File: src/rtl/game_controller_pkg.sv
// Shared game definitions: FSM state codes, synchronizer default, control-word decode.
// Common to the controller and the datapath so both agree on state numbering.
package game_controller_pkg;

    typedef enum logic [2:0] {
        ST_INIT   = 3'd0,
        ST_SETUP  = 3'd1,
        ST_SEQ    = 3'd2,
        ST_PLAY   = 3'd3,
        ST_CHECK  = 3'd4,
        ST_RESULT = 3'd5
    } state_t;

    localparam int SYNC_STAGES_DEFAULT = 2;

    // Datapath control word; one bit per controller output.
    typedef struct packed {
        logic r1;
        logic r2;
        logic e1;
        logic e2;
        logic e3;
        logic e4;
        logic sel;
    } ctrl_t;

    localparam ctrl_t CTRL_IDLE = '0;

    // Moore decode: anything not named for a state stays low, codes 6/7 included.
    function automatic ctrl_t decode_ctrl(input logic [2:0] st);
        ctrl_t c;
        c = CTRL_IDLE;
        case (st)
            ST_INIT: begin
                c.r1 = 1'b1;
                c.r2 = 1'b1;
            end
            ST_SETUP: begin
                c.e1 = 1'b1;
                c.r2 = 1'b1;
            end
            ST_SEQ: begin
                c.e3 = 1'b1;
                c.r2 = 1'b1;
            end
            ST_PLAY: begin
                c.e2 = 1'b1;
                c.e4 = 1'b1;
            end
            ST_CHECK: begin
                c.r2 = 1'b1;
            end
            ST_RESULT: begin
                c.sel = 1'b1;
            end
            default: c = CTRL_IDLE;
        endcase
        return c;
    endfunction

endpackage

File: src/rtl/game_controller_key_edge.sv
// Purpose: synchronize the raw active-low enter key and emit one pulse per press.
// Latency: pulse is high SYNC_STAGES+1 cycles after the key falls (registered).
// Backpressure: none; a held key yields a single pulse, release yields nothing.
module key_edge #(
    parameter int SYNC_STAGES = 2
) (
    input  logic clk,
    input  logic rst_n,
    input  logic key_n,
    output logic enter_pulse
);

    logic [SYNC_STAGES-1:0] sync_q;
    logic                   key_q;
    logic                   pulse_q;
    logic                   fall;

    // key_q holds the previous synchronized level; a 1->0 step is a press.
    assign fall = key_q & ~sync_q[SYNC_STAGES-1];

    // Reset loads "released" everywhere so leaving reset can never look like a press.
    always_ff @(posedge clk) begin
        if (!rst_n) begin
            sync_q  <= '1;
            key_q   <= 1'b1;
            pulse_q <= 1'b0;
        end else begin
            sync_q  <= {sync_q[SYNC_STAGES-2:0], key_n};
            key_q   <= sync_q[SYNC_STAGES-1];
            pulse_q <= fall;
        end
    end

    assign enter_pulse = pulse_q;

endmodule

File: src/rtl/game_controller.sv
// Purpose: Moore FSM sequencing the memory game datapath (setup, show, play, check, result).
// Latency: outputs decode from the state register, so they follow a transition by one edge.
// Backpressure: none; status inputs are sampled only in the state that owns them.
module game_controller
    import game_controller_pkg::*;
#(
    parameter int SYNC_STAGES = SYNC_STAGES_DEFAULT
) (
    input  logic       CLOCK_50,
    input  logic       RESET_N,
    input  logic       KEY_ENTER,
    input  logic       end_FPGA,
    input  logic       end_User,
    input  logic       end_time,
    input  logic       win,
    input  logic       match,
    output logic       R1,
    output logic       R2,
    output logic       E1,
    output logic       E2,
    output logic       E3,
    output logic       E4,
    output logic       SEL,
    output logic [2:0] state
);

    logic       enter_pulse;
    logic [2:0] state_q;
    logic [2:0] state_d;
    ctrl_t      ctrl;

    key_edge #(
        .SYNC_STAGES(SYNC_STAGES)
    ) u_key_edge (
        .clk        (CLOCK_50),
        .rst_n      (RESET_N),
        .key_n      (KEY_ENTER),
        .enter_pulse(enter_pulse)
    );

    always_ff @(posedge CLOCK_50) begin
        if (!RESET_N) begin
            state_q <= ST_INIT;
        end else begin
            state_q <= state_d;
        end
    end

    // Status inputs are already in the CLOCK_50 domain and are used raw.
    always_comb begin
        state_d = state_q;
        case (state_q)
            ST_INIT: begin
                state_d = ST_SETUP;
            end
            ST_SETUP: begin
                if (enter_pulse) state_d = ST_SEQ;
            end
            ST_SEQ: begin
                if (end_FPGA) state_d = ST_PLAY;
            end
            ST_PLAY: begin
                // Timeout outranks a completed entry in the same cycle.
                if (end_time)      state_d = ST_RESULT;
                else if (end_User) state_d = ST_CHECK;
            end
            ST_CHECK: begin
                if (match && !win) state_d = ST_SEQ;
                else               state_d = ST_RESULT;
            end
            ST_RESULT: begin
                if (enter_pulse) state_d = ST_INIT;
            end
            default: begin
                state_d = ST_INIT;
            end
        endcase
    end

    always_comb begin
        ctrl = decode_ctrl(state_q);
    end

    assign R1    = ctrl.r1;
    assign R2    = ctrl.r2;
    assign E1    = ctrl.e1;
    assign E2    = ctrl.e2;
    assign E3    = ctrl.e3;
    assign E4    = ctrl.e4;
    assign SEL   = ctrl.sel;
    assign state = state_q;

endmodule

File: config.mk
export PLATFORM = ihp-sg13g2
export DESIGN_NAME = game_controller
export DESIGN_NICKNAME = d
export VERILOG_FILES = /design/src/rtl/game_controller_pkg.sv /design/src/rtl/game_controller_key_edge.sv /design/src/rtl/game_controller.sv
export SDC_FILE = /design/constraint.sdc
export NUM_CORES = 1
export LEC_CHECK = 0
export BUFFER_PORTS_ARGS = -buffer_cell sg13g2_buf_4
export CAP_MARGIN = 20
export CORE_AREA = 17 17 80 83
export CTS_BUF_LIST = sg13g2_buf_16
export DETAILED_ROUTE_END_ITERATION = 10
export DIE_AREA = 0 0 97 100
export GPL_TIMING_DRIVEN = 0
export PLACE_DENSITY = 0.5
export SKIP_CTS_REPAIR_TIMING = 1
export SLEW_MARGIN = 10
export SYNTH_ARGS = -nofsm -noshare
export SYNTH_HDL_FRONTEND = slang
export SYNTH_SLANG_ARGS = --single-unit
File: constraint.sdc
create_clock -name CLOCK_50 -period 1.4 [get_ports CLOCK_50]
set_clock_uncertainty 0.2 [all_clocks]
set_input_delay 0.28 -clock CLOCK_50 [delete_from_list [all_inputs] [get_ports CLOCK_50]]
set_output_delay 0.28 -clock CLOCK_50 [all_outputs]
set_load 0.03 [all_outputs]
# Word level (Yosys, flattened, before mapping)
# Index checks and enable logic that the tools add are counted.
# op_classes
add_sub_neg,0
n_mul,0
div_mod_pow,0
magnitude_cmp,0
n_eq_ne,9
n_shift,0
mux,13
bitwise_logic,2
n_reduce_logical,5
# op_table
op,count
2-to-1 mux 3 bit,6
case mux 3 bit (6 select lines),1
"== test 3 x 2 -> 1 bit, second input constant",2
"== test 3 bit, second input constant",2
2-to-1 mux 1 bit,6
"inequality test 2 x 1 -> 1 bit, second input constant",2
AND reduction 4 bit,1
OR reduction 4 bit,1
"== test 3 x 1 -> 1 bit, second input constant",1
zero test 3 bit,1
"inequality test 3 bit, second input constant",1
"inequality test 2 bit, second input constant",1
AND 1 bit,1
logical AND 1 bit,1
zero test 1 bit,1
NOT 1 bit,1
# word_totals
ff_bits,7
latch_bits,0
ram_bits,0
mem_bits_ro,0
inputBits,8
out_inout_bits,10
elab_cells,33
memories,0

# Depth between registers and ports, before layout
# Gate-level depths: netlist of the first run.
# depth
ltp_word,4
depth_mapped,5
ltp_nobuf,4

# Modules after synthesis
# From an unflattened synthesis of the first run, not the netlist that was laid out.
# unflattened
cells_unflattened,51
area_unflattened_um2,783.8
# modules_own_cells
module,instances,cells_per_inst,area_each_um2,seq_area_each_um2
game_controller,1,41,531.6,147.0
key_edge,1,10,252.2,196.0

# Least setup slack after synthesis of the first run
# Ideal clock, no wire load.
# synth_path
path_type,register to output
from,"register state_q[2], in the netlist state[2]"
to,output E4
arrival_time_ns,0.966
required_ns,0.920
path_slack_ns,-0.046
stages_incl_launch_ff,5
n_path_buf,2
cell_sequence,dfrbpq_1 -> buf_16 -> nand2b_2 -> nor2_1 -> buf_1
# synth_via
elab_chain_len,2
# synth_rtl
element,line_no,source
"start, declared",game_controller.sv:28,logic [2:0] state_q;
"start signal, assigned",game_controller.sv:45,state_q <= state_d;
== test 3 x 2 -> 1 bit,n/a,
2-to-1 mux 1 bit,n/a,
"end, declared",game_controller.sv:22,"output logic E4,"
# No other way between the ends.

# Worst setup path after layout of the first run
# layout_path
from,"register state_q[2], in the netlist state[2]"
to,output E4
# layout_via
elab_chain_len,2
# layout_rtl
element,line_no,source
== test 3 x 2 -> 1 bit,game_controller_pkg.sv:33,case (st)
2-to-1 mux 1 bit,game_controller_pkg.sv:33,
# No other way between the ends.

==> flow_metrics.tcl, run 1 <==
set metrics [dict create \
    grt_pass1_vias 425 \
    period_share_pct 95.1 \
    cp_max_fo 8 \
    cp_data_arrival_time_ps 850 \
    pre_cts_ws_ps 50.1 \
    required_ps 920 \
    final_nets 93 \
    cts_buffers 3 \
    area_delta_synth_final_pct 60.4 \
    die_x_um 97 \
    grt_usage_pct 2.52 \
    wl_per_cell_um 18.0 \
    clk_latency_ps 120 \
    via_per_inst 4.60 \
    synth_area_per_cell_um2 15.4 \
    ant_nets 0 \
    min_period_ps 1330 \
    worst_slew_pin_slew_ps 169 \
    p_per_area_nw_per_um2 1060 \
    min_from "u_key_edge.key_q" \
    worst_slack_ps 69.0 \
    placement_rows 16 \
    ys_types 20 \
    cts-root-buf "buf_16" \
    dp_cells 78 \
    finalHoldViolations 0 \
    drv_cap 0 \
    cts.clk_slew.worst_paths_ps 20 \
    die_h_um 100 \
    drcViolationCount 0 \
    cp-end-kind "output port" \
    die_area_um2 9700 \
    antenna_found_initial 0 \
    grt_overflow_total 0 \
    max_slew_margin_pct 93.3 \
    yosysSeqAreaShare_pct 42.8 \
    vias 386 \
    clock.fmax_mhz 751 \
    io_pins 18 \
    rsz0062_at_grt "no" \
    multi_input_area_um2 352 \
    drv_fanout 0 \
    layout-drive-gt1-share_pct 36.9 \
    diodes 0 \
    clkSinkCount 7 \
    syn-cell-area_um2 802 \
    ys_ff_latch 7 \
    drt_iter0_drc 18 \
    p_leak_nw 164 \
    crit_type "flop to output port" \
    dp_hpwl_um 1260 \
    timing.final.max_slew_violations 0 \
    finalSetupViolCount 0 \
    outcome "finished clean" \
    grt_pass1_wl_um 2430 \
    num-fill-cells 259 \
    port_buffers 17 \
    r2r_start "state[2]" \
    hold_path.class "flop to flop" \
    drt_wl_total_um 1520 \
    register_area_um2 345 \
    initial_core_util_pct 21.3 \
    core_area_um2 3770 \
    synth_cells 52 \
    cts_max_path_buffers 2 \
    peakVddDrop_mv 8.24 \
    firstDrtPassIters 4 \
    htreeDepth 1 \
    startpoint "state[2]" \
    grt_max_degree 9 \
    cts_tree "built" \
    critPathLaunchType "flop" \
    place_congestion 0.480 \
    stdcell_count 84 \
    num_tap_cells 0 \
    yosys_warnings 1 \
]
-- area by class of cell --
type                    count  area share [%]
clock buffers               3            10.6
repair buffers             22            22.7
tie cells                   7            3.95
inverters                   5            2.26
clock inverters             1           0.423
flip-flops and latches      7            26.8
multi-input cells          36            27.4
plain buffers               3            5.92
-- through the flow --
step	total power, W	setup TNS (ps)	utilization, %	hold WS [ps]	instance area [um2]
final	0.00137	0	34.1	50.7	1290
after global routing	0.00144	0	34.1	74.3	1290
after detailed placement	0.000963	0	29.6	44.5	1120
after floorplan	0.000742	0	-	40.1	849
after global placement	0.000948	0	29.0	45.6	1100
after CTS	0.00136	-158	33.4	49.6	1260
-- metal layers --
layer / GRT usage (%) / wire, um / up-vias
Metal1: - / - / 234
Metal2: 6.23 / 909 / 152
Metal3: 4.14 / 606 / 0
Metal4: 0 / 0 / 0
Metal5: 0 / 0 / -
-- critical path, stage by stage, from the launching register on --
cell and delay [ps]:
dfrbpq_2 190, buf_16 80, buf_4 90, nand2b_2 130
nor2_2 70, buf_1 80, buf_4 100
-- cell usage in the layout, fill, tap and decap left out --
cell type,count
nor2_2,2
buf_1,4
buf_2,1
nor4_2,1
a22oi_1,2
buf_8,1
buf_4,18
inv_2,1
dfrbpq_1,6
a21oi_1,1
buf_16,4
and2_1,1
nor2b_2,1
nor2_1,7
a221oi_1,2
nand2_1,1
tiehi,7
nor3_1,3
dfrbpq_2,1
o21ai_1,6
nor2b_1,2
nand2b_2,1
inv_1,5
nand2b_1,6
-- Yosys cell counts --
cell type,instances,area [um2]
tiehi,1,7.26
and2_1,1,9.07
nor2_1,8,58.1
nand2b_1,6,54.4
nor2b_1,2,18.1
nor4_2,1,21.8
buf_8,1,23.6
o21ai_1,6,54.4
a221oi_1,2,29.0
nor2_2,1,10.9
nand2_1,1,7.26
dfrbpq_1,7,343
nand2b_2,1,14.5
nor2b_2,1,12.7
a22oi_1,2,21.7
a21oi_1,1,9.07
buf_1,1,7.26
buf_16,1,45.4
nor3_1,3,27.2
inv_1,5,27.2
-- path summary, 6_finish.rpt --
check | cells after the start | slack [ps] | endpoint
hold reg to reg | 2 | 50 | u_key_edge.enter_pulse
hold / removal | 2 | 50 | u_key_edge.enter_pulse
setup reg to reg | 7 | 200 | state[1]
setup / recovery | 6 | 70 | E4
-- cells by family (layout without fill, tap and decap cells) --
group           Yosys count  count (layout)  synth area share, %
flops                     7               7                 42.8
buf+inv                   8              34                 12.9
compound gates           11              11                 14.2
simple gates             25              25                 29.2
other cells               1               7                0.905
-- sequential cells by signal (all words and copies together) (netlist names) --
register	cells
state	3
u_key_edge.sync_q	2
u_key_edge.enter_pulse	1
u_key_edge.key_q	1
-- power breakdown --
group	internal, W	switching, W
clock network	0.000313	0.0000745
logic	0.000315	0.000319
registers	0.000323	0.0000234
total	0.000951	0.000416
Power figures use the tool's default switching activity.
==> run 2, diff against run 1 <==
--- a/config.mk
+++ b/config.mk
@@ -5,6 +5,7 @@
 export SDC_FILE = /design/constraint.sdc
 export NUM_CORES = 1
 export LEC_CHECK = 0
+export ABC_AREA = 1
 export BUFFER_PORTS_ARGS = -buffer_cell sg13g2_buf_4
 export CAP_MARGIN = 20
 export CORE_AREA = 17 17 80 83
==> constraint.sdc (replaced) <==
create_clock -name CLOCK_50 -period 1.15 [get_ports CLOCK_50]
set_clock_uncertainty 0.2 [all_clocks]
set_input_delay 0.23 -clock CLOCK_50 [delete_from_list [all_inputs] [get_ports CLOCK_50]]
set_output_delay 0.23 -clock CLOCK_50 [all_outputs]
set_load 0.03 [all_outputs]
==> run 2 against run 1 <==
  * The flow now finishes with violations (negative setup slack)
  * Critical path depth stayed put
  * Synthesized cell count is 1.9% higher
  * Area after synthesis is 3.2% lower
  * First-iteration DRC count is 39% higher
==> flow_metrics.tcl, run 2 <==
set metrics [dict create \
    r2r_start "state[1]" \
    fin_area_um2 1400 \
    synth_ff_type "dfrbpq_1" \
    yosysTopAreaCellShare_pct 44.2 \
    yosys_warnings 1 \
    ant_nets 0 \
    htreeDepth 1 \
    antenna_found_initial 0 \
    final_cell_mix "17 x buf_1, 14 x buf_4, 7 x tiehi" \
    final_nets 108 \
    syn-cell-area_um2 777 \
    synthTopCellsByCount "7 x dfrbpq_1, 6 x inv_1, 4 x nand2_2, 4 x o21ai_1" \
    stdcell_count 99 \
    dp_cells 76 \
    place_area_um2 1070 \
    drt_wl_total_um 1830 \
    cts_max_path_buffers 2 \
    place_congestion 0.468 \
    finalSetupViolCount 2 \
    synth_area_per_cell_um2 14.7 \
    dp_hpwl_um 1310 \
    p_leak_nw 159 \
    cts.clk_slew.worst_paths_ps 20 \
    area_delta_synth_final_pct 79.7 \
    yosys.cell_count.top_type "dfrbpq_1" \
    io_pins 18 \
    period_share_pct 104 \
    worst_slack_ps -41.6 \
    peakVddDrop_mv 9.05 \
    required_ps 720 \
    grt_pass1_vias 390 \
    diodes 0 \
    clock.fmax_mhz 839 \
    finalHoldViolations 0 \
    synth_largest_area_cell "dfrbpq_1" \
    vias 448 \
    die_h_um 100 \
    timing.final.max_slew_violations 0 \
    violations "negative setup slack" \
    core_area_um2 3770 \
    drt_iter0_drc 25 \
    grt_overflow_total 0 \
    placement_rows 16 \
    drv_cap 0 \
    worst_slew_pin_slew_ps 137 \
    firstDrtPassIters 2 \
    largest_reg_flops 3 \
    max_slew_margin_pct 94.5 \
    tns_ps -80.5 \
    holdPathEnd "u_key_edge.enter_pulse" \
    grt_pass1_wl_um 2480 \
    num_tap_cells 0 \
    min_from "u_key_edge.key_q" \
    r2r_slack_ps 60 \
    drv_fanout 0 \
    p_per_area_nw_per_um2 1140 \
    outcome "complete, but fails checks" \
    ys_types 20 \
    cp_max_fo 4 \
    via_per_inst 4.53 \
    clk_latency_ps 120 \
    ys_ff_latch 7 \
    clkSinkCount 7 \
    synth_cells 53 \
    layout-drive-gt1-share_pct 45.5 \
    cp_data_arrival_time_ps 760 \
    final_common_cell "buf_1" \
    grt_max_degree 9 \
    r2r_end "state[2]" \
    cp-end-kind "output port" \
    grt_usage_pct 2.62 \
    crit_type "flop to output port" \
    die_area_um2 9700 \
    min_period_ps 1190 \
    die_x_um 97 \
    pre_cts_ws_ps -23.0 \
    cts-root-buf "buf_16" \
    min_path_cells 1 \
    initial_core_util_pct 20.6 \
    critPathLaunchType "flop" \
    cts_buffers 3 \
    yosysSeqAreaShare_pct 44.2 \
    hold_path.class "flop to flop" \
    reg2reg_depth 7 \
    cts_tree "built" \
    rsz0062_at_grt "yes" \
    wl_per_cell_um 18.5 \
    drcViolationCount 0 \
    synth.area.top_cells "dfrbpq_1 44%, a21oi_2 5.6%, nand2_2 5.6%" \
    port_buffers 17 \
]
## run 2: cell types whose count changed after synthesis, moves of 3 or more
cell,previous run,this run
a21oi_2,0,3
inv_4,0,3
nand2_2,0,4
nand2b_1,6,3
nor2_1,8,3
## run 2: per-stage QoR
stage / power, W / utilization, % / hold WS [ps]
after floorplan: 0.000747 / - / 44.9
after global placement: 0.000955 / 28.5 / 48.1
after detailed placement: 0.000956 / 28.5 / 51.8
after CTS: 0.00144 / 32.2 / 57.2
after global routing: 0.00168 / 37.0 / 66.9
final: 0.00159 / 37.0 / 53.9
## run 2: kinds of logic after synthesis
kind of cell	after synthesis	synth area share, %
flops	7	44.2
other cells	1	0.935
compound gates	10	14.0
buf+inv	10	9.35
simple gates	25	31.5
## run 2: metal layers
metal   global-route usage, %  routed length [um]  share of wire [%]
Metal2                   6.87                1070                 58
Metal3                   4.03                 752                 41
Metal4                      0                  10               0.55
Metal5                      0                   0                  0
## run 2: final cells by class
class,instances,area (um2)
tie cells,7,50.8
repair buffers,36,415
inverters,9,68.9
plain buffers,1,9.07
clock inverters,1,5.44
clock buffers,3,136
fillers,255,2380
flip-flops and latches,7,348
multi-input cells,35,361
## run 2: power by group
group          switching [W]  internal, W  total [W]
clock              0.0000938     0.000381   0.000475
combinational       0.000364     0.000340   0.000704
sequential         0.0000326     0.000377   0.000409
## run 2: how the worst max path moves through the flow
stage / from / end
after floorplan: state[1] / E4
after global placement: state[0] / R2
after detailed placement: state[0] / R2
after CTS: state[0] / R2
after global routing: state[1] / R2
final: state[1] / R2
## run 2: worst max-delay path, stage by stage (launching register included)
cell      delay [ps]
dfrbpq_2         200
inv_4             30
nor2_2            80
nand2_2           70
o21ai_1           60
or2_1            120
buf_8             80
==> run 3, diff against run 2 <==
--- a/config.mk
+++ b/config.mk
@@ -7,9 +7,7 @@
 export LEC_CHECK = 0
 export ABC_AREA = 1
 export BUFFER_PORTS_ARGS = -buffer_cell sg13g2_buf_4
-export CAP_MARGIN = 20
 export CORE_AREA = 17 17 80 83
-export CTS_BUF_LIST = sg13g2_buf_16
 export DETAILED_ROUTE_END_ITERATION = 10
 export DIE_AREA = 0 0 97 100
 export GPL_TIMING_DRIVEN = 0
==> run 3 against run 2 <==
  * The flow still finishes with violations (negative setup slack)
  * Utilization is 2.2 points lower
  * Total power shrank 21%
  * Sequential share of layout area grew 1.6 points
  * Cell area is 5.9% lower
  * Combinational power up 4.8%
  * Flip-flop and latch count unchanged
  * Clock power is 77% lower
  * Highest routed layer is now Metal3
==> flow_metrics.tcl, run 3 (synthesis results as in run 2) <==
set metrics [dict create \
    period_share_pct 108 \
    die_area_um2 9700 \
    final_cell_mix "19 x buf_1, 13 x buf_4, 7 x tiehi" \
    wl_metal2_um 1030 \
    largest_reg_flops 3 \
    wl_metal3_um 726 \
    peakVddDrop_mv 5.94 \
    p_per_area_nw_per_um2 952 \
    cp_max_fo 5 \
    cts.clk_slew.worst_paths_ps 50 \
    fin_area_um2 1310 \
    hold_path.class "input port to flop" \
    die_x_um 97 \
    cts_tree "built" \
    die_h_um 100 \
    place_area_um2 1070 \
    cts-root-buf "buf_2" \
    io_pins 18 \
    ant_nets 0 \
    outcome "complete, but fails checks" \
    p_sw_share_pct 36.5 \
    min_period_ps 1250 \
    final_nets 110 \
    cp_data_arrival_time_ps 820 \
    cts_buffers 3 \
    grt_overflow_total 0 \
    layout-drive-gt1-share_pct 45.5 \
    cp-end-kind "output port" \
    drv_fanout 0 \
    seqPwrFrac_pct 32.2 \
    via_per_inst 4.33 \
    grt_pass1_wl_um 2470 \
    worst_slew_pin_slew_ps 110 \
    vias 437 \
    num-fill-cells 267 \
    finalHoldViolations 0 \
    drt_iter0_drc 24 \
    worst_slack_ps -97.6 \
    required_ps 720 \
    num_tap_cells 0 \
    clkSinkCount 7 \
    antenna_found_initial 0 \
    pre_cts_ws_ps -23.0 \
    firstDrtPassIters 2 \
    p_sw_w 0.000456 \
    clock.fmax_mhz 802 \
    diodes 0 \
    violations "negative setup slack" \
    wl_per_cell_um 17.4 \
    rsz0062_at_grt "yes" \
    p_leak_nw 159 \
    timing.final.max_slew_violations 0 \
    dp_hpwl_um 1310 \
    multi_input_area_um2 365 \
    dr_wl_metal4_um 0 \
    register_area_um2 348 \
    place_congestion 0.468 \
    core_area_um2 3770 \
    final_common_cell "buf_1" \
    grt_max_degree 9 \
    drt_wl_total_um 1760 \
    initial_core_util_pct 20.6 \
    critPathLaunchType "flop" \
    htreeDepth 1 \
    grt_usage_pct 2.55 \
    combPwrFrac_pct 59.0 \
    placement_rows 16 \
    port_buffers 17 \
    grt_pass1_vias 380 \
    whs_ps 31.0 \
    drcViolationCount 0 \
    cts_max_path_buffers 2 \
    drv_cap 0 \
    intPower_w 0.000794 \
    clk_latency_ps 150 \
    crit_type "flop to output port" \
    area_delta_synth_final_pct 69.2 \
    max_slew_margin_pct 95.6 \
    power_w 0.00125 \
    finalSetupViolCount 5 \
    clockPowerShare_pct 8.8 \
]
## run 3: cell types whose count changed in the layout (fill, tap and decap cells not counted), sizes merged
| cell | before | now |
|---|---|---|
| buf | 40 | 42 |
## run 3: final timing paths
check                                      start                endpoint  slack, ps  depth (start not counted)
worst max-delay path                    state[0]                      R2       -100                          6
worst min-delay path                   KEY_ENTER    u_key_edge.sync_q[0]         30                          2
worst max register to register          state[1]                state[2]         80                          7
worst min register to register  u_key_edge.key_q  u_key_edge.enter_pulse         60                          1
## run 3: final cells by class
class / instances / share of cell area, %
inverters: 9 / 5.25
flip-flops and latches: 7 / 26.5
clock inverters: 1 / 0.414
plain buffers: 1 / 0.691
tie cells: 7 / 3.87
multi-input cells: 35 / 27.8
clock buffers: 3 / 2.07
repair buffers: 38 / 33.4
## run 3: per-layer routing
metal	vias up	GRT usage, %	share of wire, %
Metal2	176	6.87	59
Metal5	-	0	0
Metal1	261	-	-
Metal4	0	0	0
Metal3	0	3.80	41
## run 3: metrics by stage
stage	setup TNS [ps]	utilization [%]	cells
4_1_cts	-476	29.3	80
5_1_grt	-688	34.8	101
3_3_place_gp	-24.5	28.5	76
6_report	-253	34.8	101
3_5_place_dp	-23.0	28.5	76
2_1_floorplan	0	-	59
## run 3: power groups by stage
stage | registers, W | logic, W | clock network (W)
3_3_place_gp | 0.000439 | 0.000516 | 0
3_5_place_dp | 0.000438 | 0.000518 | 0
5_1_grt | 0.000406 | 0.000801 | 0.000129
4_1_cts | 0.000433 | 0.000520 | 0.000115
2_1_floorplan | 0.000456 | 0.000291 | 0
6_report | 0.000402 | 0.000738 | 0.000110
## run 3: worst max-delay path: stages (launching register included)
cell and delay (ps):
dfrbpq_2 210, buf_1 110, inv_4 40, nand2_2 40
o21ai_1 60, or2_1 130, buf_8 90
